==> src/rtl/isa_ext_pkg.sv <==
// Shared definitions for the extension-opcode execution unit:
// sub-opcodes, FSM state encoding and fault codes.
package isa_ext_pkg;

  typedef enum logic [3:0] {
    OP_POPCNT   = 4'd0,
    OP_CLZ      = 4'd1,
    OP_CTZ      = 4'd2,
    OP_REV      = 4'd3,
    OP_CRC      = 4'd4,
    OP_SIMD_ADD = 4'd5,
    OP_SIMD_MUL = 4'd6,
    OP_CUST0    = 4'd7,
    OP_CUST1    = 4'd8,
    OP_CUST2    = 4'd9
  } ext_op_e;

  typedef logic [1:0] state_t;

  localparam state_t ST_IDLE  = 2'd0;
  localparam state_t ST_EXEC  = 2'd1;
  localparam state_t ST_CRC   = 2'd2;
  localparam state_t ST_CWAIT = 2'd3;

  localparam logic [1:0] FAULT_ILLEGAL = 2'b01;
  localparam logic [1:0] FAULT_TIMEOUT = 2'b10;

endpackage

==> src/rtl/isa_ext_bitops.sv <==
// Combinational single-cycle operations: counts, bit reverse and
// lane-wise SIMD add/multiply, selected by the extension sub-opcode.
module isa_ext_bitops
  import isa_ext_pkg::*;
#(
  parameter int DATA_W = 8,
  parameter int LANE_W = 2
) (
  input  logic [3:0]        op,
  input  logic [DATA_W-1:0] a,
  input  logic [DATA_W-1:0] b,
  output logic [DATA_W-1:0] result
);

  localparam int LANES = DATA_W / LANE_W;

  logic [DATA_W-1:0] popcnt;
  logic [DATA_W-1:0] clz;
  logic [DATA_W-1:0] ctz;
  logic [DATA_W-1:0] rev;
  logic [DATA_W-1:0] simd_add;
  logic [DATA_W-1:0] simd_mul;

  // The highest set bit is visited last for CLZ, the lowest last for CTZ.
  always_comb begin
    popcnt = '0;
    clz    = DATA_W'(DATA_W);
    ctz    = DATA_W'(DATA_W);
    for (int i = 0; i < DATA_W; i++) begin
      popcnt = popcnt + DATA_W'(a[i]);
      if (a[i]) clz = DATA_W'(DATA_W - 1 - i);
    end
    for (int i = DATA_W - 1; i >= 0; i--) begin
      if (a[i]) ctz = DATA_W'(i);
    end
  end

  for (genvar gi = 0; gi < DATA_W; gi++) begin : g_rev
    assign rev[gi] = a[DATA_W-1-gi];
  end

  for (genvar gi = 0; gi < LANES; gi++) begin : g_lane
    logic [LANE_W-1:0] lane_a;
    logic [LANE_W-1:0] lane_b;
    assign lane_a = a[gi*LANE_W +: LANE_W];
    assign lane_b = b[gi*LANE_W +: LANE_W];
    assign simd_add[gi*LANE_W +: LANE_W] = lane_a + lane_b;
    assign simd_mul[gi*LANE_W +: LANE_W] = lane_a * lane_b;
  end

  always_comb begin
    result = '0;
    case (op)
      OP_POPCNT:   result = popcnt;
      OP_CLZ:      result = clz;
      OP_CTZ:      result = ctz;
      OP_REV:      result = rev;
      OP_SIMD_ADD: result = simd_add;
      OP_SIMD_MUL: result = simd_mul;
      default:     result = '0;
    endcase
  end

endmodule

==> src/rtl/isa_ext_unit.sv <==
// Extension-opcode execution unit: issue FSM, iterative CRC engine and
// the custom-handler req/ack port with timeout.
module isa_ext_unit
  import isa_ext_pkg::*;
#(
  parameter int               DATA_W       = 8,
  parameter int               LANE_W       = 2,
  parameter int               REG_AW       = 3,
  parameter logic [DATA_W-1:0] CRC_POLY    = 8'h07,
  parameter int               CUST_TIMEOUT = 16
) (
  input  logic              clk,
  input  logic              rst_n,
  input  logic              issue_valid,
  output logic              issue_ready,
  input  logic [3:0]        ext_op,
  input  logic [REG_AW-1:0] rd_addr,
  input  logic [DATA_W-1:0] op_a,
  input  logic [DATA_W-1:0] op_b,
  input  logic              flush,
  output logic              wb_valid,
  output logic [REG_AW-1:0] wb_addr,
  output logic [DATA_W-1:0] wb_data,
  output logic              fault,
  output logic [1:0]        fault_code,
  output logic              cust_req,
  output logic [1:0]        cust_sel,
  output logic [DATA_W-1:0] cust_a,
  output logic [DATA_W-1:0] cust_b,
  input  logic              cust_ack,
  input  logic [DATA_W-1:0] cust_result
);

  localparam int CW = $clog2(DATA_W) + 1;
  localparam int TW = $clog2(CUST_TIMEOUT + 1);

  state_t            state_reg;
  logic [REG_AW-1:0] rd_reg;
  logic [DATA_W-1:0] crc_reg;
  logic [DATA_W-1:0] shift_reg;
  logic [CW-1:0]     bit_cnt_reg;
  logic [CW-1:0]     bit_cnt_next;
  logic [TW-1:0]     wait_cnt_reg;
  logic [TW-1:0]     wait_cnt_next;
  logic [DATA_W-1:0] crc_next;
  logic [DATA_W-1:0] bitops_result;
  logic              crc_fb;
  logic              accept;

  assign issue_ready = (state_reg == ST_IDLE) && rst_n && !flush;
  assign accept      = issue_valid && issue_ready;

  isa_ext_bitops #(
    .DATA_W (DATA_W),
    .LANE_W (LANE_W)
  ) u_bitops (
    .op     (ext_op),
    .a      (op_a),
    .b      (op_b),
    .result (bitops_result)
  );

  // MSB-first CRC step: message bit XOR crc MSB decides the polynomial XOR.
  assign crc_fb        = crc_reg[DATA_W-1] ^ shift_reg[DATA_W-1];
  assign crc_next      = {crc_reg[DATA_W-2:0], 1'b0} ^ (crc_fb ? CRC_POLY : '0);
  assign bit_cnt_next  = bit_cnt_reg + 1'b1;
  assign wait_cnt_next = wait_cnt_reg + 1'b1;

  always_ff @(posedge clk) begin
    if (!rst_n) begin
      state_reg    <= ST_IDLE;
      rd_reg       <= '0;
      crc_reg      <= '0;
      shift_reg    <= '0;
      bit_cnt_reg  <= '0;
      wait_cnt_reg <= '0;
      wb_valid     <= 1'b0;
      wb_addr      <= '0;
      wb_data      <= '0;
      fault        <= 1'b0;
      fault_code   <= '0;
      cust_req     <= 1'b0;
      cust_sel     <= '0;
      cust_a       <= '0;
      cust_b       <= '0;
    end else begin
      wb_valid <= 1'b0;
      fault    <= 1'b0;
      if (flush) begin
        state_reg    <= ST_IDLE;
        cust_req     <= 1'b0;
        bit_cnt_reg  <= '0;
        wait_cnt_reg <= '0;
      end else begin
        case (state_reg)
          ST_IDLE: begin
            if (accept) begin
              rd_reg <= rd_addr;
              case (ext_op)
                OP_CRC: begin
                  state_reg   <= ST_CRC;
                  crc_reg     <= op_b;
                  shift_reg   <= op_a;
                  bit_cnt_reg <= '0;
                end
                OP_CUST0, OP_CUST1, OP_CUST2: begin
                  state_reg    <= ST_CWAIT;
                  cust_req     <= 1'b1;
                  // 7,8,9 -> 0,1,2 using only the low two opcode bits
                  cust_sel     <= ext_op[1:0] + 2'd1;
                  cust_a       <= op_a;
                  cust_b       <= op_b;
                  wait_cnt_reg <= '0;
                end
                OP_POPCNT, OP_CLZ, OP_CTZ, OP_REV, OP_SIMD_ADD, OP_SIMD_MUL: begin
                  // Retired on the accept edge so the unit stays IDLE and
                  // can take another op in the writeback cycle.
                  wb_valid <= 1'b1;
                  wb_addr  <= rd_addr;
                  wb_data  <= bitops_result;
                end
                default: begin
                  fault      <= 1'b1;
                  fault_code <= FAULT_ILLEGAL;
                end
              endcase
            end
          end
          ST_CRC: begin
            crc_reg     <= crc_next;
            shift_reg   <= {shift_reg[DATA_W-2:0], 1'b0};
            bit_cnt_reg <= bit_cnt_next;
            if (bit_cnt_next == CW'(DATA_W)) begin
              state_reg   <= ST_IDLE;
              bit_cnt_reg <= '0;
              wb_valid    <= 1'b1;
              wb_addr     <= rd_reg;
              wb_data     <= crc_next;
            end
          end
          ST_CWAIT: begin
            wait_cnt_reg <= wait_cnt_next;
            // Ack is checked first so an ack on the timeout edge still wins.
            if (cust_ack) begin
              state_reg    <= ST_IDLE;
              cust_req     <= 1'b0;
              wait_cnt_reg <= '0;
              wb_valid     <= 1'b1;
              wb_addr      <= rd_reg;
              wb_data      <= cust_result;
            end else if (wait_cnt_next == TW'(CUST_TIMEOUT)) begin
              state_reg    <= ST_IDLE;
              cust_req     <= 1'b0;
              wait_cnt_reg <= '0;
              fault        <= 1'b1;
              fault_code   <= FAULT_TIMEOUT;
            end
          end
          default: state_reg <= ST_IDLE;
        endcase
      end
    end
  end

endmodule
==> config.mk <==
export PLATFORM = ihp-sg13g2
export DESIGN_NAME = isa_ext_unit
export DESIGN_NICKNAME = d
export VERILOG_FILES = /design/src/rtl/isa_ext_pkg.sv /design/src/rtl/isa_ext_bitops.sv /design/src/rtl/isa_ext_unit.sv
export SDC_FILE = /design/constraint.sdc
export NUM_CORES = 1
export LEC_CHECK = 0
export ABC_AREA = 0
export BUFFER_PORTS_ARGS = -buffer_cell sg13g2_buf_2
export CAP_MARGIN = 25
export CORE_MARGIN = 20
export CORE_UTILIZATION = 59
export CTS_CLUSTER_SIZE = 5
export DETAILED_ROUTE_END_ITERATION = 8
export MAX_ROUTING_LAYER = Metal4
export PLACE_DENSITY = 0.83
export SYNTH_ARGS = -nofsm -noshare
export SYNTH_HDL_FRONTEND = slang
export SYNTH_SLANG_ARGS = --single-unit
==> constraint.sdc <==
create_clock -name clk -period 1.4 [get_ports clk]
set_clock_uncertainty 0.05 [all_clocks]
set_input_delay 0.07 -clock clk [delete_from_list [all_inputs] [get_ports clk]]
set_output_delay 0.07 -clock clk [all_outputs]
set_load 0.1 [all_outputs]
==> results.json, run 1 <==
{
  "cts_max_level": 4,
  "violations": "fanout limit",
  "fmax_mhz": 730,
  "cp_max_fo": 8,
  "power_frac_comb": 0.125,
  "hold_end": "wb_valid",
  "drv_fanout": 1,
  "synthCells": 564,
  "clkTransAtPathRegs_ps": 30,
  "grt_max_degree": 17,
  "synth_seq_cells": 64,
  "synth_top_area_frac": 0.387,
  "hold_path.class": "input pin to register",
  "yosysSeqAreaShare": 0.387,
  "endpoint_kind": "register",
  "die_y_um": 157,
  "worstPathRequired_ps": 1540,
  "clock_sinks": 64,
  "fin_setup_tns_ps": 0,
  "yosysUniqueCellTypes": 41,
  "seqPwrFrac": 0.566,
  "first_pass_iters": 5,
  "ir_worst_vdd_mv": 6.81,
  "dp_cells": 726,
  "nFillCells": 606,
  "finish.utilization": 0.755,
  "syn_avg_cell_area_um2": 14.4,
  "hold_violations": 0,
  "grt-ovfl-total": 0,
  "gp_congestion": 0.588,
  "cp.arrival_ps": 1510,
  "cts_root_buf": "buf_4",
  "wire_per_inst_um": 23.9,
  "ios": 71,
  "clockBufferDepth": 2,
  "totalPowerFinal_mw": 4.44,
  "cts_tree": "done",
  "drive_gt1_frac": 0.174,
  "post-route-period-util": 0.979,
  "synth.cell_area_mm2": 0.00811,
  "cts_buffers": 17,
  "ant_nets": 0,
  "yosys_warnings": 1,
  "hpwl_mm": 14.1,
  "dieArea_mm2": 0.0247,
  "final_common_cell": "buf_2",
  "reg2reg_depth": 7,
  "power_leakage_nw": 261,
  "hold_start": "ext_op[2]",
  "layout.cells.non_filler": 768,
  "tightest_slew_ps": 272,
  "rrSetupSlack_ps": 70,
  "ys_top_cells_by_area": "dfrbpq_1, a21oi_1, nand2_1",
  "drtIter0Drc": 300,
  "p_int_mw": 3.59,
  "multiInputGateArea_mm2": 0.00429,
  "p_switching_mw": 0.854,
  "fin_nets": 806,
  "setup_viol": 0,
  "antenna_found_initial": 0,
  "vias_per_cell": 5.91,
  "diodes": 0,
  "core_area_mm2": 0.0132,
  "p_per_area_mw_per_mm2": 445,
  "slew_headroom": 0.892,
  "post-route-min-period_ps": 1370,
  "grt_pass1_wl_mm": 28.6,
  "whs_path_depth": 4,
  "fp.dieW_um": 157,
  "grt_util_all_layers": 0.143,
  "cp-start-kind": "input pin",
  "report.final.slew_viol_count": 0,
  "drv_cap": 0,
  "ys.flop_type": "dfrbpq_1",
  "rows": 30,
  "wl_mm": 18.3,
  "critPathKind": "input pin to register",
  "routed-via-count": 4536,
  "r2r-end": "wb_data[4]",
  "p_sw_frac": 0.192,
  "seq_area_mm2": 0.00314,
  "syn_to_final_growth_pct": 23.1,
  "clock_latency_ps": 330,
  "worstReg2RegStart": "bit_cnt_reg[0]",
  "grt_pass1_vias": 4438,
  "tap_cells": 0,
  "yosys.area.top_type": "dfrbpq_1",
  "port_buffers": 70,
  "outcome": "finished with violations",
  "clock_power_share": 0.309,
  "route.detailed.drc": 0,
  "start_util": 0.613,
  "layout_common_cells": "buf_2, nand2_1, a21oi_1, buf_1"
}
## repair_timing
action	4_1_cts	5_1_grt
setup buffers	0	4
gates resized for setup	0	19
hold endpoints to repair	27	0
setup endpoints to repair	0	21
hold buffers	21	0
## logic make-up (layout without fill, tap and decap cells)
group,count (synthesis),count (layout),synth area share
DFF,64,64,0.387
other,1,64,0.000895
buffers and inverters,61,202,0.0901
AOI/OAI and AO/OA,138,138,0.163
and+or+nand+nor,259,259,0.278
xor gates and xnor gates,24,24,0.0429
muxes,17,17,0.0380
## metal layers
layer   GRT usage  part of all wire  wire [µm]  vias up
Metal1          -                 -          -     2308
Metal5          -                 0          0        -
Metal2      0.275              0.52       9530     2002
Metal3      0.149              0.41       7590      226
Metal4    0.00226             0.066       1220        0
## metrics by stage
step	worst slack (ps)	area, µm²	hold slack, ps
6_report	29.5	9990	33.0
3_5_place_dp	54.0	9150	225
4_1_cts	35.7	9880	13.2
3_3_place_gp	83.5	9150	216
5_1_grt	-12.1	9990	21.7
2_1_floorplan	80.9	8570	126
## area by class of cell
cell class,count,share of cell area
Multi-Input combinational cell,438,0.429
Clock buffer,17,0.0392
Inverter,16,0.00981
Tie cell,64,0.0465
Timing Repair Buffer,169,0.161
Sequential cell,64,0.314
## cells in the mapped netlist (4+ instances only)
library cell   n
inv_1         13
buf_1         15
nand2_1       79
o21ai_1       48
xnor2_1       17
nor2_2         8
nor3_1        27
buf_4          4
dfrbpq_1      64
nand4_1        5
nand3_1        8
buf_8         11
or2_1          6
xor2_1         7
nor4_2         5
mux2_1        17
a22oi_1       11
a21oi_1       69
nor2b_1       16
buf_2         13
nand2b_1      14
and2_1        13
a221oi_1       6
nor2_1        59
## critical path, cell delays in order
cell,delay (ps)
dlygate4sd3_1,350
buf_2,110
buf_1,140
nand2_1,110
nor2_1,100
a21oi_1,60
nor2_2,200
buf_2,200
nor2_1,60
nor3_1,110
## worst max path at each step
stage                     cells after the start          end  slack [ps]    startpoint
after global placement                        9    cust_a[7]          80     ext_op[1]
after detailed placement                      9    cust_a[5]          50     ext_op[0]
after floorplan                               8  cust_sel[0]          80  state_reg[0]
final                                        10  cust_sel[1]          30     ext_op[0]
after global routing                          7  cust_sel[1]         -10  state_reg[0]
after CTS                                    10   wb_data[3]          40       op_a[7]
## power by group through the flow
stage / clock [mW] / combinational [mW] / sequential [mW]
detailed placement: 0 / 0.484 / 2.54
finish: 1.37 / 0.554 / 2.51
global route: 1.50 / 0.598 / 2.51
global placement: 0 / 0.474 / 2.54
floorplan: 0 / 0.332 / 2.58
CTS: 1.41 / 0.523 / 2.51
(Power assumes the default switching activity.)
==> run 2: changes to the inputs <==
--- a/config.mk
+++ b/config.mk
@@ -5,15 +5,15 @@
 export SDC_FILE = /design/constraint.sdc
 export NUM_CORES = 1
 export LEC_CHECK = 0
-export ABC_AREA = 0
+export ABC_AREA = 1
 export BUFFER_PORTS_ARGS = -buffer_cell sg13g2_buf_2
-export CAP_MARGIN = 25
+export CAP_MARGIN = 15
 export CORE_MARGIN = 20
-export CORE_UTILIZATION = 59
+export CORE_UTILIZATION = 60
 export CTS_CLUSTER_SIZE = 5
 export DETAILED_ROUTE_END_ITERATION = 8
 export MAX_ROUTING_LAYER = Metal4
-export PLACE_DENSITY = 0.83
+export PLACE_DENSITY = 0.85
 export SYNTH_ARGS = -nofsm -noshare
 export SYNTH_HDL_FRONTEND = slang
 export SYNTH_SLANG_ARGS = --single-unit
==> constraint.sdc (replaced) <==
create_clock -name clk -period 1.65 [get_ports clk]
set_clock_uncertainty 0.05 [all_clocks]
set_input_delay 0.0825 -clock clk [delete_from_list [all_inputs] [get_ports clk]]
set_output_delay 0.0825 -clock clk [all_outputs]
set_load 0.1 [all_outputs]
==> run 2 against run 1 <==
Final area fell by 10%; combinational power shrank 27%; count of clock-buffer cells in the layout unchanged; area after synthesis decreased by 12%; the run still ends with fanout limit unresolved; routed wire length is 8.4% lower; highest routed layer unchanged; setup slack better by 37 ps.
==> results.json, run 2 <==
{
  "gr-usage-metal4": 0.00993,
  "syn_avg_cell_area_um2": 13.6,
  "die_y_um": 149,
  "start_util": 0.621,
  "routed-via-count": 4251,
  "ant_nets": 0,
  "rsz0062_at_grt": "no",
  "diodes": 0,
  "grt.metal2_usage": 0.281,
  "synth.cell_area_mm2": 0.00713,
  "setup_viol": 0,
  "outcome": "finished with violations",
  "cp.arrival_ps": 1740,
  "metal3_usage": 0.149,
  "synth_top_area_frac": 0.440,
  "yosys.cell_count.top_type": "a21oi_1",
  "drv_fanout": 1,
  "grt_max_degree": 17,
  "gr-max-usage-layer": "Metal2",
  "place_area_mm2": 0.00823,
  "cp_max_fo": 5,
  "worstPathRequired_ps": 1800,
  "cts_max_level": 4,
  "crit_top_cell": "nor2_2",
  "post-route-period-util": 0.960,
  "tap_cells": 0,
  "p_switching_mw": 0.718,
  "grt_pass1_vias": 4118,
  "ios": 71,
  "crit_path_cell_trace": "nor2_2, inv_2, nor2_2, nand2_2, inv_4, nor2_2, nor2_2, inv_2, nor4_2, nand2_2, buf_1, nor4_1, nor2_1",
  "dieArea_mm2": 0.0222,
  "cp_num_buf_inv": 4,
  "synthTopCellsByCount": "a21oi_1, o21ai_1, dfrbpq_1",
  "yosys.area.top_type": "dfrbpq_1",
  "seqPwrFrac": 0.576,
  "yosys_warnings": 1,
  "report.final.slew_viol_count": 0,
  "fp.dieW_um": 149,
  "p_per_area_mw_per_mm2": 413,
  "drv_cap": 0,
  "setup_ws_ps": 66.4,
  "hold_path.class": "input pin to register",
  "rows": 28,
  "endpoint_kind": "register",
  "port_buffers": 70,
  "slew_headroom": 0.874,
  "grt_pass1_wl_mm": 26.2,
  "grt_util_all_layers": 0.147,
  "clkTransAtPathRegs_ps": 30,
  "critical-path-slowest-cell": "dfrbpq_1",
  "clock_sinks": 64,
  "core_area_mm2": 0.0115,
  "hold_violations": 0,
  "critPathKind": "register to register",
  "gp_congestion": 0.663,
  "drtIter0Drc": 380,
  "ys_top_cells_by_area": "dfrbpq_1, a21oi_1, o21ai_1",
  "grt-ovfl-total": 0,
  "max_stage_delay_ps": 220,
  "synth_seq_cells": 64,
  "fin_setup_tns_ps": 0,
  "antenna_found_initial": 0,
  "clock_power_share": 0.315,
  "cts_buffers": 17,
  "cts_tree": "done",
  "power_leakage_nw": 212,
  "tightest_slew_ps": 315,
  "clockBufferDepth": 2,
  "whs_ps": 18.5,
  "violations": "fanout limit",
  "clock_latency_ps": 330,
  "place_ws_ps": 83.8,
  "yosysUniqueCellTypes": 31,
  "route.detailed.drc": 0,
  "layout_common_cells": "a21oi_1, buf_2, o21ai_1, dfrbpq_1, tiehi",
  "post-route-min-period_ps": 1580,
  "ir_worst_vdd_mv": 3.91,
  "hpwl_mm": 13.1,
  "cts_root_buf": "buf_4",
  "p_int_mw": 3.00,
  "power_frac_comb": 0.109,
  "yosysSeqAreaShare": 0.440,
  "p_sw_frac": 0.193,
  "fin_area_mm2": 0.00899,
  "vias_per_cell": 5.99,
  "cp-start-kind": "register",
  "synthCells": 524,
  "wire_per_inst_um": 23.6,
  "layout.cells.non_filler": 710,
  "fmax_mhz": 631,
  "dp_cells": 670,
  "ys.flop_type": "dfrbpq_1",
  "wl_mm": 16.8,
  "drive_gt1_frac": 0.163,
  "syn_to_final_growth_pct": 26.1,
  "cp_top_family": "simple AND/OR/NAND/NOR gates",
  "first_pass_iters": 4,
  "final_common_cell": "a21oi_1",
  "fin_nets": 748
}
[run 2: changes by cell type after synthesis, moves of 8 or more]
cell / delta
o21ai_1: +20
a22oi_1: -8
nand2_1: -22
and2_1: -13
nand3_1: +14
inv_1: +46
nor3_1: -13
xnor2_1: -10
a21oi_1: +24
mux2_1: -17
nand2b_1: -8
nor2_1: -14
[run 2: timing repair]
action | CTS | global route
resized for setup | 0 | 1
hold buffers | 22 | 0
setup buffers | 0 | 1
endpoints found under the setup margin | 0 | 6
hold endpoints to repair | 31 | 0
[run 2: per-layer routing]
layer	up-vias	routed length, µm
Metal1	2099	-
Metal3	226	6740
Metal2	1926	8630
Metal4	0	1420
Metal5	-	0
[run 2: path summary, 6_finish.rpt]
path / start / slack, ps / depth (start not counted) / end
min reg2reg: cust_b[0] / 240 / 2 / cust_b[0]
max reg2reg: state_reg[0] / 70 / 13 / wb_data[7]
max: state_reg[0] / 70 / 13 / wb_data[7]
min: issue_valid / 20 / 5 / wb_valid
[run 2: cell type report]
type                    instances  area, µm²
flip-flops and latches         64       3140
fillers                       508       2490
multi-input cells             364       3300
clock buffers                  17        392
tie cells                      64        464
inverters                      68        408
repair buffers                133       1290
[run 2: metrics by stage]
| step | util | power [mW] |
|---|---|---|
| after floorplan | - | 2.42 |
| after global placement | 0.717 | 2.52 |
| after detailed placement | 0.717 | 2.52 |
| after CTS | 0.782 | 3.72 |
| after global routing | 0.783 | 3.83 |
| final | 0.783 | 3.72 |
[run 2: power groups by stage]
stage | registers (mW) | clock network [mW] | logic (mW)
after floorplan | 2.22 | 0 | 0.204
after global placement | 2.16 | 0 | 0.354
after detailed placement | 2.16 | 0 | 0.362
after CTS | 2.14 | 1.18 | 0.395
after global routing | 2.14 | 1.25 | 0.439
final | 2.14 | 1.17 | 0.406
[run 2: kinds of logic (layout without fill, tap and decap cells)]
kind of cell | after synthesis | in the layout | synth area share
XOR/XNOR | 11 | 11 | 0.0224
flip-flops | 64 | 64 | 0.440
AND/OR/NAND/NOR | 178 | 178 | 0.209
AO/OA/AOI/OAI | 175 | 175 | 0.231
other | 1 | 64 | 0.00102
buffers and inverters | 95 | 218 | 0.0967
[run 2: tightest hold or removal path: stages]
cell and delay, ps:
buf_2 60, nand2_2 50, inv_4 40, a22oi_1 70
a21oi_1 70
==> run 3: changes to the inputs <==
==> constraint.sdc (replaced) <==
create_clock -name clk -period 1.9 [get_ports clk]
set_clock_uncertainty 0.05 [all_clocks]
set_input_delay 0.095 -clock clk [delete_from_list [all_inputs] [get_ports clk]]
set_output_delay 0.095 -clock clk [all_outputs]
set_load 0.1 [all_outputs]
==> run 3 against run 2 <==
The flow still finishes with violations (fanout limit); routed wire length about the same; clock power decreased by 15%; combinational power down 15%; critical path depth grew 4; final cell count shrank 1.4%; sequential cell count stayed put; first-iteration DRC count shrank 8.7%; global-route usage decreased by 0.22 points; total power fell by 14%; non-clock buffer count is 10 lower; critical path type is now input pin to register; largest cell class unchanged.
==> results.json, run 3 (same netlist as run 2, synthesis figures left out) <==
{
  "outcome": "finished with violations",
  "violations": "fanout limit",
  "grt_pass1_wl_mm": 25.8,
  "p_per_area_mw_per_mm2": 360,
  "rrSetupSlack_ps": 220,
  "tap_cells": 0,
  "power_leakage_nw": 219,
  "route.detailed.drc": 0,
  "critical-path-slowest-cell": "dlygate4sd3_1",
  "dr_wl_metal3_mm": 6.69,
  "r2r-end": "wb_data[1]",
  "reg2reg_depth": 14,
  "fin_nets": 738,
  "drtIter0Drc": 347,
  "report.final.slew_viol_count": 0,
  "dieArea_mm2": 0.0222,
  "hold_path.class": "input pin to register",
  "grt_pass1_vias": 4024,
  "layout_common_cells": "a21oi_1, buf_2, o21ai_1, dfrbpq_1, tiehi",
  "hold_start": "op_b[4]",
  "drive_gt1_frac": 0.166,
  "wire_per_inst_um": 24.0,
  "worstPathRequired_ps": 2060,
  "cp-start-kind": "input pin",
  "final_common_cell": "a21oi_1",
  "cts_root_buf": "buf_4",
  "hold_violations": 0,
  "die_y_um": 149,
  "wl_metal2_mm": 8.50,
  "wl_mm": 16.8,
  "cts_resized": 0,
  "clockBufferDepth": 2,
  "cts_max_level": 4,
  "whs_path_depth": 3,
  "setup_viol": 0,
  "crit_path_cell_trace": "dlygate4sd3_1, buf_2, inv_4, nor2_2, inv_4, nor2_2, nand2_2, inv_4, nor2_2, nor2_2, inv_2, nor4_2, nand2_2, inv_8, buf_1, and3_1, a21oi_1",
  "postCtsSetupBuffers": 0,
  "whs_ps": 18.0,
  "clkTransAtPathRegs_ps": 30,
  "maxUsedRoutingLayer": "Metal4",
  "drv_cap": 0,
  "core_area_mm2": 0.0115,
  "ant_nets": 0,
  "metal4WireLength_mm": 1.57,
  "start_util": 0.621,
  "max_stage_delay_ps": 360,
  "fin_setup_tns_ps": 0,
  "crit_top_cell": "nor2_2",
  "fp.dieW_um": 149,
  "grt-ovfl-total": 0,
  "tightest_slew_ps": 326,
  "post-route-period-util": 0.897,
  "fmax_mhz": 587,
  "port_buffers": 70,
  "antenna_found_initial": 0,
  "cp_max_fo": 8,
  "slew_headroom": 0.870,
  "first_pass_iters": 4,
  "cp.arrival_ps": 1860,
  "cts_tree": "done",
  "grt_util_all_layers": 0.145,
  "post-route-min-period_ps": 1700,
  "clock_sinks": 64,
  "hold_end": "cust_b[4]",
  "vias_per_cell": 6.15,
  "rsz0062_at_grt": "no",
  "cts_buffers": 17,
  "ios": 71,
  "drv_fanout": 1,
  "routed-via-count": 4307,
  "endpoint_kind": "register",
  "gp_congestion": 0.650,
  "diodes": 0,
  "clock_latency_ps": 330,
  "worstReg2RegStart": "state_reg[1]",
  "rows": 28,
  "ir_worst_vdd_mv": 4.95,
  "grt_max_degree": 17,
  "hpwl_mm": 13.3,
  "critPathKind": "input pin to register",
  "syn_to_final_growth_pct": 24.8
}
[run 3: what timing repair did]
action,4_1_cts,5_1_grt
hold buffers,20,0
endpoints found under the hold margin,30,0
setup endpoints to repair,0,0
[run 3: cell type report]
cell class,instances,area [µm²]
Inverter,68,408
Timing Repair Buffer,123,1200
Multi-Input combinational cell,364,3300
Fill cell,493,2580
Tie cell,64,464
Clock buffer,17,392
Sequential cell,64,3140
[run 3: critical path, delay by kind of cell]
family,cells,cell delay (ps)
simple gates,8,820
compound gates,1,70
buf+inv,8,890
[run 3: how the worst max path moves through the flow]
stage                     cells past startpoint          to         start  slack [ps]
after global routing                         17  wb_addr[1]         rst_n         100
after CTS                                    14  wb_data[1]  state_reg[1]         240
after detailed placement                     14  wb_data[1]  state_reg[1]         260
after global placement                       14  wb_data[1]  state_reg[1]         360
after floorplan                              15  wb_addr[2]  state_reg[1]         140
final                                        17  wb_data[1]         rst_n         200
[run 3: per-stage QoR]
step	util	power [mW]	area (µm²)	setup WS [ps]	std cells
2_1_floorplan	-	2.10	7590	144	587
3_3_place_gp	0.713	2.18	8180	358	663
3_5_place_dp	0.713	2.19	8180	256	663
4_1_cts	0.775	3.21	8900	241	700
5_1_grt	0.775	3.30	8900	103	700
6_report	0.775	3.20	8900	196	700
[run 3: layer usage]
| metal | GRT usage | vias to the layer above |
|---|---|---|
| Metal1 | - | 2079 |
| Metal3 | 0.143 | 310 |
| Metal4 | 0.00317 | 0 |
| Metal2 | 0.289 | 1918 |
| Metal5 | - | - |
[run 3: report_power, final]
group / internal [mW] / switching, mW
combinational: 0.116 / 0.231
sequential: 1.85 / 0.00828
clock: 0.633 / 0.362
total: 2.60 / 0.601
